<file path="config.mk">
export PLATFORM = ihp-sg13g2
export DESIGN_NAME = alu_nibble_seq
export DESIGN_NICKNAME = d
export VERILOG_FILES = /design/src/rtl/alu_nibble_seq.sv
export SDC_FILE = /design/constraint.sdc
export NUM_CORES = 1
export LEC_CHECK = 0
export BUFFER_PORTS_ARGS = -buffer_cell sg13g2_buf_2
export CAP_MARGIN = 5
export CORE_ASPECT_RATIO = 1.1
export CORE_MARGIN = 22
export CORE_UTILIZATION = 52
export DETAILED_ROUTE_END_ITERATION = 12
export HOLD_SLACK_MARGIN = 0.06
export MAX_ROUTING_LAYER = Metal4
export PLACE_DENSITY_LB_ADDON = 0.12
export SETUP_SLACK_MARGIN = 0.05
export SLEW_MARGIN = 25
export SYNTH_ARGS = -nofsm -noshare
export SYNTH_HDL_FRONTEND = slang
export SYNTH_SLANG_ARGS = --single-unit
</file>
<file path="constraint.sdc">
create_clock -name clk -period 1.5 [get_ports clk]
set_input_delay 0.15 -clock clk [delete_from_list [all_inputs] [get_ports clk]]
set_output_delay 0.15 -clock clk [all_outputs]
set_load 0.03 [all_outputs]
</file>
<file path="src/rtl/alu_nibble_seq.sv">
// Nibble-serial 8-bit ALU sequencer: one op per request handshake, evaluated
// low nibble then high nibble with the inter-nibble carry latched in between.
// Result and {Z,N,H,C} are presented in DONE until the consumer takes them.
module alu_nibble_seq (
    input  logic       clk,
    input  logic       nreset,
    input  logic       req_valid,
    output logic       req_ready,
    input  logic [2:0] req_op,
    input  logic [7:0] req_a,
    input  logic [7:0] req_b,
    input  logic [3:0] req_flags,
    output logic       rsp_valid,
    input  logic       rsp_ready,
    output logic [7:0] rsp_result,
    output logic [3:0] rsp_flags,
    output logic       rsp_wb
);
    localparam logic [2:0] OP_ADD = 3'd0;
    localparam logic [2:0] OP_ADC = 3'd1;
    localparam logic [2:0] OP_SUB = 3'd2;
    localparam logic [2:0] OP_SBC = 3'd3;
    localparam logic [2:0] OP_AND = 3'd4;
    localparam logic [2:0] OP_XOR = 3'd5;
    localparam logic [2:0] OP_OR  = 3'd6;
    localparam logic [2:0] OP_CP  = 3'd7;

    typedef enum logic [1:0] {IDLE, LO, HI, DONE} state_t;

    state_t     state, state_next;
    logic [2:0] op;
    logic [7:0] a, b;
    logic       cin;
    logic       hc;
    logic [7:0] result;
    logic [3:0] flags;
    logic       wb;

    logic       is_sub, is_logic;
    logic [3:0] nib_a, nib_b, nib_b_eff, logic_res, nib_res;
    logic       carry_in;
    logic [4:0] sum;
    logic [7:0] full_res;
    logic       flag_z, flag_n, flag_h, flag_c;

    // Only the carry bit of the incoming flags feeds the datapath.
    logic unused_flags;
    assign unused_flags = ^req_flags[3:1];

    assign req_ready  = (state == IDLE);
    assign rsp_valid  = (state == DONE);
    assign rsp_result = result;
    assign rsp_flags  = flags;
    assign rsp_wb     = wb;

    // State register; reset aborts any operation in flight.
    always_ff @(posedge clk or negedge nreset) begin
        if (!nreset) state <= IDLE;
        else         state <= state_next;
    end

    // Next-state: fixed walk IDLE -> LO -> HI -> DONE, back on response accept.
    always_comb begin
        state_next = state;
        case (state)
            IDLE:    if (req_valid) state_next = LO;
            LO:      state_next = HI;
            HI:      state_next = DONE;
            DONE:    if (rsp_ready) state_next = IDLE;
            default: state_next = IDLE;
        endcase
    end

    // One shared 4-bit adder/logic unit; the state picks which nibble and carry.
    // Subtraction is a + ~b + !cin, so the raw carry out is an inverted borrow.
    always_comb begin
        is_sub    = (op == OP_SUB) || (op == OP_SBC) || (op == OP_CP);
        is_logic  = (op == OP_AND) || (op == OP_XOR) || (op == OP_OR);
        nib_a     = (state == HI) ? a[7:4] : a[3:0];
        nib_b     = (state == HI) ? b[7:4] : b[3:0];
        nib_b_eff = is_sub ? ~nib_b : nib_b;
        carry_in  = (state == HI) ? hc : (is_sub ? ~cin : cin);
        sum       = {1'b0, nib_a} + {1'b0, nib_b_eff} + {4'b0000, carry_in};
        case (op)
            OP_AND:  logic_res = nib_a & nib_b;
            OP_XOR:  logic_res = nib_a ^ nib_b;
            default: logic_res = nib_a | nib_b;
        endcase
        nib_res  = is_logic ? logic_res : sum[3:0];
        full_res = {nib_res, result[3:0]};
        flag_z   = (full_res == 8'h00);
        flag_n   = is_sub;
        flag_h   = is_logic ? (op == OP_AND) : (is_sub ? ~hc : hc);
        flag_c   = is_logic ? 1'b0 : (is_sub ? ~sum[4] : sum[4]);
    end

    // Operand latch on accept, then low-nibble and high-nibble/flag passes.
    always_ff @(posedge clk or negedge nreset) begin
        if (!nreset) begin
            op     <= OP_ADD;
            a      <= 8'h00;
            b      <= 8'h00;
            cin    <= 1'b0;
            hc     <= 1'b0;
            result <= 8'h00;
            flags  <= 4'h0;
            wb     <= 1'b0;
        end else begin
            case (state)
                IDLE: if (req_valid) begin
                    op  <= req_op;
                    a   <= req_a;
                    b   <= req_b;
                    cin <= ((req_op == OP_ADC) || (req_op == OP_SBC)) & req_flags[0];
                end
                LO: begin
                    result[3:0] <= nib_res;
                    hc          <= sum[4];
                end
                HI: begin
                    result[7:4] <= nib_res;
                    flags       <= {flag_z, flag_n, flag_h, flag_c};
                    wb          <= (op != OP_CP);
                end
                default: ;
            endcase
        end
    end
endmodule

</file>
==> results.yml, run 1 <==
timing:
  period_needed_ps: 1570
  max_slew_margin_pct: 90.2
  slew_viol_final: 0
  fin_skew_ps: 7.79
  fmaxAchievable_mhz: 635
  tightest_slew_ps: 246
  drv_fanout: 0
  fin_ws_ps: -73.7
  finalCritPeriodShare_pct: 105
  hold_viol: 0
  setup-violations-final: 5
  rsz0062_at_grt: "yes"
  holdWs_ps: 104
yosys:
  synth_area_mm2: 0.00414
  synthTopCellsByCount: "dfrbpq_1 (36), mux2_1 (29), nand2_1 (24)"
  ys_top_cells_by_area: "dfrbpq_1 (43%), mux2_1 (13%), o21ai_1 (4.4%)"
  synth_top_area_share_pct: 42.6
  ys_ff_latch: 36
  synth_most_common_cell: "dfrbpq_1"
  syn_area_per_cell_um2: 16.6
  syn_inst: 249
  synth_cell_types: 35
  synth-seq-area-share_pct: 42.6
  ys_warn_count: 1
  syn_nets: 276
  synth_top_cell_by_area: "dfrbpq_1"
  ys.flop_type: "dfrbpq_1"
route:
  vias: 2189
  dr.pass1.iters: 4
  drtIter0Drc: 130
  avgRoutedWirePerCell_um: 22.0
  antenna_left: 0
  drc: 0
  viasPerCell: 5.75
  drt_wl_total_um: 8400
die:
  die-area_mm2: 0.0178
  fp.dieH_um: 138
  rows: 24
  io_pins: 42
  die_width_um: 129
  initial_utilization_pct: 53.8
  n_tap_cell: 0
  core-area_mm2: 0.00771
cells_and_area:
  drive_above_1_share_pct: 24.7
  fin_nets: 406
  diodes: 0
  areaGrowthSynthToFinish_pct: 29.0
setup_path:
  worstPathRequired_ps: 1600
  path_class: "flop to flop"
  path_common_cell: "nand4_1"
  path_max_fanout: 5
  slowest_stage: "dfrbpq_2"
  endpoint_kind: "flop"
  max_stage_delay_ps: 190
  cp.arrival_ps: 1670
  path_cells: "nand2b_2 > buf_1 > nand4_1 > nand3b_1 > a21oi_2 > buf_8 > mux2_1 > or3_1 > nand4_1 > buf_4 > nand2_2 > o21ai_1"
  crit_path_start_kind: "flop"
  startpoint: "op[0]$_DFFE_PN0P_"
  r2r_start: "op[0]$_DFFE_PN0P_"
clocking:
  clk_pin_slew_ps: 40
  cts_buffer_depth: 2
  htree_levels: 3
  clkLatencyLatePin_ps: 230
  cts_tree: "done"
  cts-buffers-inserted: 9
  root_buffer: "buf_4"
  clock_sinks: 36
grt:
  grt-ovfl-total: 0
  antenna_found_initial: 0
  grt_pass1_vias: 2154
  grt_pass1_wl_um: 13300
  grtUsageTotal_pct: 9.32
  grt_max_degree: 9
worst_hold_path:
  hp-class: "input pin to flop"
  min_from: "req_flags[0]"
placement:
  io_buffers: 38
  place_hpwl_um: 6380
  place.gp.congestion: 0.637
outcome:
  violations: "setup timing"
  status: "finished with violations"
job:
  cap_violations: 0
[area by class of cell]
type,count,area (um^2)
multi-input combinational,192,2220
fill,384,2360
inverter,9,54.4
sequential,36,1770
clock inverter,4,21.8
timing repair buffer,131,1160
clock buffer,9,131
[logic make-up after synthesis]
group | after synthesis | share of synthesized area (%)
compound gates | 48 | 11.8
xor+xnor | 15 | 5.25
buf+inv | 21 | 5.39
flops | 36 | 42.6
mux | 31 | 13.7
simple gates | 98 | 21.3
[stage by stage]
step                TNS [ps]  setup WS [ps]  instances  cell area (um^2)  util (%)
global placement        -359          -91.3        344              4850      63.0
detailed placement      -449           -104        344              4850      63.0
global route            -933           -165        381              5350      69.4
CTS                     -184          -49.4        376              5280      68.5
floorplan                  0           51.2        249              4140         -
finish                  -221          -73.7        381              5350      69.4
[cells in the final DEF, fill, tap and decap left out, drive strengths merged]
cell type / netlist / routed
xnor2: 12 / 12
mux2: 31 / 31
o21ai: 20 / 20
nor3: 9 / 9
and3: 1 / 1
inv: 9 / 13
buf: 12 / 139
a21o: 4 / 4
dlygate4sd3: 0 / 1
xor2: 3 / 3
a22oi: 7 / 7
or3: 1 / 1
nand3b: 2 / 2
nand2b: 8 / 8
a221oi: 4 / 4
nor2: 20 / 20
or2: 4 / 4
nor4: 3 / 3
and2: 6 / 6
nand2: 24 / 24
dfrbpq: 36 / 36
nand4: 6 / 6
nand3: 9 / 9
a21oi: 13 / 13
and4: 3 / 3
nor2b: 2 / 2
[sequential cells by signal, summed over array words and instances (netlist names), 2 cells and up]
register,count
op,3
rsp_result,8
b,8
state,2
rsp_flags,4
a,8
[metal layers]
| metal | vias to the layer above | GRT usage, % | wire length (um) |
|---|---|---|---|
| Metal3 | 50 | 10.2 | 3520 |
| Metal1 | 1172 | - | - |
| Metal4 | 0 | 0 | 251 |
| Metal2 | 967 | 17.6 | 4630 |
| Metal5 | - | - | 0 |
[timing repair]
action,4_1_cts,5_1_grt
hold buffers,1,0
setup buffers,20,10
endpoints found under the hold margin,1,0
pin swaps,13,17
gates resized for setup,19,10
endpoints found under the setup margin,9,11
[critical path: cells and delay by family (launching register included)]
kind | cells | cell delay [ps]
and+or+nand+nor | 6 | 560
buffers and inverters | 3 | 310
AOI/OAI and AO/OA | 2 | 230
DFF | 1 | 190
muxes | 1 | 160
[worst paths after layout]
path | end | slack, ps | cells past startpoint
worst max register to register | rsp_flags[3]$_DFFE_PN0P_ | -70 | 12
max in group asynchronous | rsp_result[4]$_DFFE_PN0P_ | 1040 | 2
worst min register to register | rsp_result[5]$_DFFE_PN0P_ | 280 | 2
min in group asynchronous | op[1]$_DFFE_PN0P_ | 170 | 1
worst min-delay path | cin$_DFFE_PN0P_ | 100 | 3
worst max-delay path | rsp_flags[3]$_DFFE_PN0P_ | -70 | 12
Power of run 1 is not shown: default switching activity piles up to over one toggle a cycle in this logic, so the estimate is an artifact.
==> inputs of run 2 (changes only) <==
--- a/config.mk
+++ b/config.mk
@@ -5,11 +5,12 @@
 export SDC_FILE = /design/constraint.sdc
 export NUM_CORES = 1
 export LEC_CHECK = 0
+export ABC_AREA = 1
 export BUFFER_PORTS_ARGS = -buffer_cell sg13g2_buf_2
 export CAP_MARGIN = 5
 export CORE_ASPECT_RATIO = 1.1
 export CORE_MARGIN = 22
-export CORE_UTILIZATION = 52
+export CORE_UTILIZATION = 50
 export DETAILED_ROUTE_END_ITERATION = 12
 export HOLD_SLACK_MARGIN = 0.06
 export MAX_ROUTING_LAYER = Metal4
==> results.yml, run 2 <==
placement:
  dpl_worst_slack_ps: 30.5
  place.gp.congestion: 0.614
  place_hpwl_um: 5090
  dpl_cell_area_mm2: 0.00415
  io_buffers: 38
timing:
  fmaxAchievable_mhz: 687
  max_slew_margin_pct: 87.2
  rsz0062_at_grt: "yes"
  finalCritPeriodShare_pct: 97.0
  fin_skew_ps: 5.17
  hold_viol: 0
  timing.setup.tns_ps: 0
  tightest_slew_ps: 321
  drv_fanout: 0
  period_needed_ps: 1450
  fin_ws_ps: 45.3
  setup-violations-final: 0
  slew_viol_final: 0
grt:
  grtUsageTotal_pct: 7.67
  grt_pass1_wl_um: 9820
  antenna_found_initial: 0
  grt_pass1_vias: 1643
  grt-ovfl-total: 0
  grt_max_degree: 9
yosys:
  ys_warn_count: 1
  synth_area_mm2: 0.00357
  ys_ff_latch: 36
  syn_nets: 252
  synth_top_cell_by_area: "dfrbpq_1"
  synth_cell_types: 23
  synth_top_area_share_pct: 49.4
  synth_most_common_cell: "nand2_1"
  syn_inst: 225
  synth-seq-area-share_pct: 49.4
  synthTopCellsByCount: "nand2_1 (42), dfrbpq_1 (36), nor2_1 (19)"
  ys_top_cells_by_area: "dfrbpq_1 (49%), mux2_1 (9.2%), nand2_1 (8.5%)"
  syn_area_per_cell_um2: 15.9
  ys.flop_type: "dfrbpq_1"
die:
  initial_utilization_pct: 51.2
  fp.dieH_um: 133
  die_width_um: 125
  io_pins: 42
  rows: 23
  n_tap_cell: 0
  core-area_mm2: 0.00697
  die-area_mm2: 0.0165
route:
  drc: 0
  avgRoutedWirePerCell_um: 19.9
  drtIter0Drc: 46
  vias: 1607
  dr.pass1.iters: 4
  viasPerCell: 5.12
  antenna_left: 0
  drt_wl_total_um: 6230
clocking:
  clock_sinks: 36
  hold_buffers: 0
  root_buffer: "buf_4"
  clkLatencyLatePin_ps: 230
  clk_pin_slew_ps: 40
  cts_buffer_depth: 2
  htree_levels: 3
  cts-buffers-inserted: 9
  cts_tree: "done"
setup_path:
  path_max_fanout: 8
  path_class: "flop to flop"
  worstPathRequired_ps: 1620
  path_common_cell: "nand2_2"
  endpoint_kind: "flop"
  crit_path_start_kind: "flop"
  critPathBufInv: 3
  cpLargestDelayFamily: "simple AND/OR/NAND/NOR gates"
  slowest_stage: "dfrbpq_2"
  cp.arrival_ps: 1570
  max_stage_delay_ps: 200
  path_cells: "inv_4 > nand2_2 > buf_8 > o21ai_1 > nand3_1 > a21oi_2 > o21ai_1 > nand2_2 > nand2_2 > nand2_2 > nand3_1 > buf_1 > nand3_1 > nand2_1"
cells_and_area:
  fillers: 391
  diodes: 0
  drive_above_1_share_pct: 27.4
  final_common_cell: "buf_2"
  final_cell_area_mm2: 0.00441
  areaGrowthSynthToFinish_pct: 23.5
  fin_nets: 339
  mostFrequentLayoutCells: "buf_2 (42), buf_1 (38), dfrbpq_1 (34)"
job:
  cap_violations: 0
worst_hold_path:
  hp-class: "input pin to flop"
outcome:
  status: "finished clean"
run 2: area by class of cell:
type | instances | area [um^2] | area share (%)
timing repair buffer | 81 | 680 | 15.4
clock buffer | 9 | 131 | 2.97
sequential | 36 | 1770 | 40.1
clock inverter | 4 | 21.8 | 0.494
multi-input combinational | 164 | 1680 | 38.2
inverter | 20 | 123 | 2.80
run 2: logic make-up (layout without fill, tap and decap cells):
family,Yosys count,count (layout),share of synthesized area [%]
AO/OA/AOI/OAI,33,33,8.49
XOR/XNOR,9,9,3.66
buffers and inverters,25,114,5.34
flip-flops,36,36,49.4
multiplexers,18,18,9.16
AND/OR/NAND/NOR,104,104,23.9
run 2: tightest hold or removal path, cell delays in order:
cell     delay, ps
buf_2           60
inv_1           30
o21ai_1         50
run 2: metal layers:
layer	routed length, um	track usage, %	vias up	part of all wire (%)
Metal1	-	-	942	-
Metal4	141	0	0	2.3
Metal2	3510	14.5	648	56
Metal3	2580	8.25	17	41
Metal5	0	-	-	0
run 2: worst paths after layout:
path | to | slack, ps | start | cells after the start
setup reg to reg | rsp_flags[3]$_DFFE_PN0P_ | 50 | state[0]$_DFFE_PN0P_ | 14
max in group asynchronous | rsp_flags[3]$_DFFE_PN0P_ | 900 | nreset | 3
setup / recovery | rsp_flags[3]$_DFFE_PN0P_ | 50 | state[0]$_DFFE_PN0P_ | 14
min in group asynchronous | b[4]$_DFFE_PN0P_ | 140 | nreset | 1
hold reg to reg | rsp_flags[3]$_DFFE_PN0P_ | 290 | rsp_flags[3]$_DFFE_PN0P_ | 2
hold / removal | state[0]$_DFFE_PN0P_ | 90 | req_valid | 3
run 2: timing repair:
item	CTS	global route
setup buffers	3	2
resized for setup	7	15
endpoints found under the setup margin	4	8
pin swaps	10	15
cloned	0	0
run 2: through the flow:
stage / std cells / util (%) / hold slack (ps)
CTS: 313 / 62.3 / 86.3
global placement: 297 / 59.5 / 280
finish: 314 / 63.2 / 93.7
detailed placement: 297 / 59.5 / 282
global route: 314 / 63.2 / 67.6
floorplan: 225 / - / 247
Power of run 2 is left out for the same reason.
==> inputs of run 3 (changes only) <==
--- a/config.mk
+++ b/config.mk
@@ -7,7 +7,7 @@
 export LEC_CHECK = 0
 export ABC_AREA = 1
 export BUFFER_PORTS_ARGS = -buffer_cell sg13g2_buf_2
-export CAP_MARGIN = 5
+export CAP_MARGIN = 20
 export CORE_ASPECT_RATIO = 1.1
 export CORE_MARGIN = 22
 export CORE_UTILIZATION = 50
==> constraint.sdc (replaced) <==
create_clock -name clk -period 1.5 [get_ports clk]
set_input_delay 0.075 -clock clk [delete_from_list [all_inputs] [get_ports clk]]
set_output_delay 0.075 -clock clk [all_outputs]
set_load 0.03 [all_outputs]
==> results.yml, run 3 (synthesis gave the netlist of run 2 again) <==
outcome:
  status: "finished clean"
clocking:
  clkLatencyLatePin_ps: 230
  cts_buffer_depth: 2
  clk_pin_slew_ps: 40
  cts_tree: "done"
  htree_levels: 3
  cts-buffers-inserted: 9
  clock_sinks: 36
  root_buffer: "buf_4"
die:
  rows: 23
  fp.dieH_um: 133
  initial_utilization_pct: 51.2
  die-area_mm2: 0.0165
  n_tap_cell: 0
  core-area_mm2: 0.00697
  io_pins: 42
  die_width_um: 125
grt:
  grt_max_degree: 9
  antenna_found_initial: 0
  grt_pass1_wl_um: 10800
  grt-ovfl-total: 0
  grtUsageTotal_pct: 8.33
  grt_pass1_vias: 1785
cells_and_area:
  areaGrowthSynthToFinish_pct: 32.5
  mostFrequentLayoutCells: "buf_2 (41), buf_1 (40), nand2_1 (37)"
  final_common_cell: "buf_2"
  drive_above_1_share_pct: 22.0
  diodes: 0
  fin_nets: 362
  fin_util_pct: 67.8
placement:
  io_buffers: 38
  place.gp.congestion: 0.613
  place_hpwl_um: 5070
setup_path:
  cp.arrival_ps: 1600
  worstReg2RegEnd: "rsp_flags[3]$_DFFE_PN0P_"
  path_common_cell: "nand3_1"
  critPathCapture: "rsp_flags[3]$_DFFE_PN0P_"
  rrSetupSlack_ps: 10
  endpoint_kind: "flop"
  worstPathRequired_ps: 1610
  startpoint: "state[0]$_DFFE_PN0P_"
  r2r_start: "state[0]$_DFFE_PN0P_"
  crit_cells: 13
  max_stage_delay_ps: 200
  slowest_stage: "dfrbpq_2"
  path_cells: "inv_4 > nand2_2 > buf_8 > buf_1 > mux2_2 > xnor2_1 > xnor2_1 > inv_1 > nand3_1 > nand3_1 > buf_1 > nand3_1 > nand2_1"
  critPathBufInv: 5
  path_max_fanout: 8
  path_class: "flop to flop"
  rr_worst_depth: 13
  cpLargestDelayFamily: "buffers and inverters"
  crit_path_start_kind: "flop"
timing:
  drv_fanout: 0
  finalCritPeriodShare_pct: 99.0
  max_slew_margin_pct: 87.9
  fmaxAchievable_mhz: 673
  rsz0062_at_grt: "yes"
  tightest_slew_ps: 304
  hold_viol: 0
  period_needed_ps: 1490
  slew_viol_final: 0
  fin_skew_ps: 4.19
  setup-violations-final: 0
route:
  avgRoutedWirePerCell_um: 20.0
  viasPerCell: 5.20
  drtIter0Drc: 85
  antenna_left: 0
  dr.pass1.iters: 4
  drt_wl_total_um: 6740
  drc: 0
  vias: 1752
worst_hold_path:
  hp-class: "input pin to async pin"
job:
  cap_violations: 0
run 3: layer usage:
| metal | track usage [%] | vias up | wire length, um | part of all wire [%] |
|---|---|---|---|---|
| Metal5 | - | - | 0 | 0 |
| Metal4 | 0.201 | 0 | 195 | 2.9 |
| Metal3 | 8.88 | 19 | 2700 | 40 |
| Metal2 | 15.7 | 743 | 3840 | 57 |
| Metal1 | - | 990 | - | - |
run 3: layout make-up:
type / instances / area (um^2)
clock buffers: 9 / 131
flip-flops and latches: 36 / 1770
fillers: 337 / 2240
multi-input cells: 164 / 1640
clock inverters: 4 / 21.8
inverters: 20 / 122
repair buffers: 104 / 1050
run 3: timing repair:
action,in CTS,in global routing
setup buffers,5,0
setup endpoints to repair,4,9
hold buffers,22,0
pin swaps,6,4
resized for setup,5,5
hold endpoints to repair,21,0
run 3: through the flow:
stage	instance area, um^2	TNS, ps	hold slack (ps)	cells	setup slack, ps
global route	4730	-380	62.3	337	-108
finish	4730	0	69.0	337	14.4
global placement	4160	0	258	299	56.0
floorplan	3570	0	172	225	158
detailed placement	4160	0	253	299	38.4
CTS	4720	0	68.0	339	55.8
run 3: worst min path at each step:
stage	end
final	b[4]$_DFFE_PN0P_
after global routing	b[5]$_DFFE_PN0P_
after CTS	b[4]$_DFFE_PN0P_
after detailed placement	op[1]$_DFFE_PN0P_
after global placement	op[1]$_DFFE_PN0P_
after floorplan	a[0]$_DFFE_PN0P_
run 3: worst register-to-register path: stages, from the launching register on:
cell and delay, ps:
dfrbpq_2 200, inv_4 30, nand2_2 90, buf_8 110, buf_1 90, mux2_2 180
xnor2_1 140, xnor2_1 160, inv_1 60, nand3_1 50, nand3_1 110, buf_1 90
nand3_1 40, nand2_1 40
Power of run 3 is left out for the same reason.
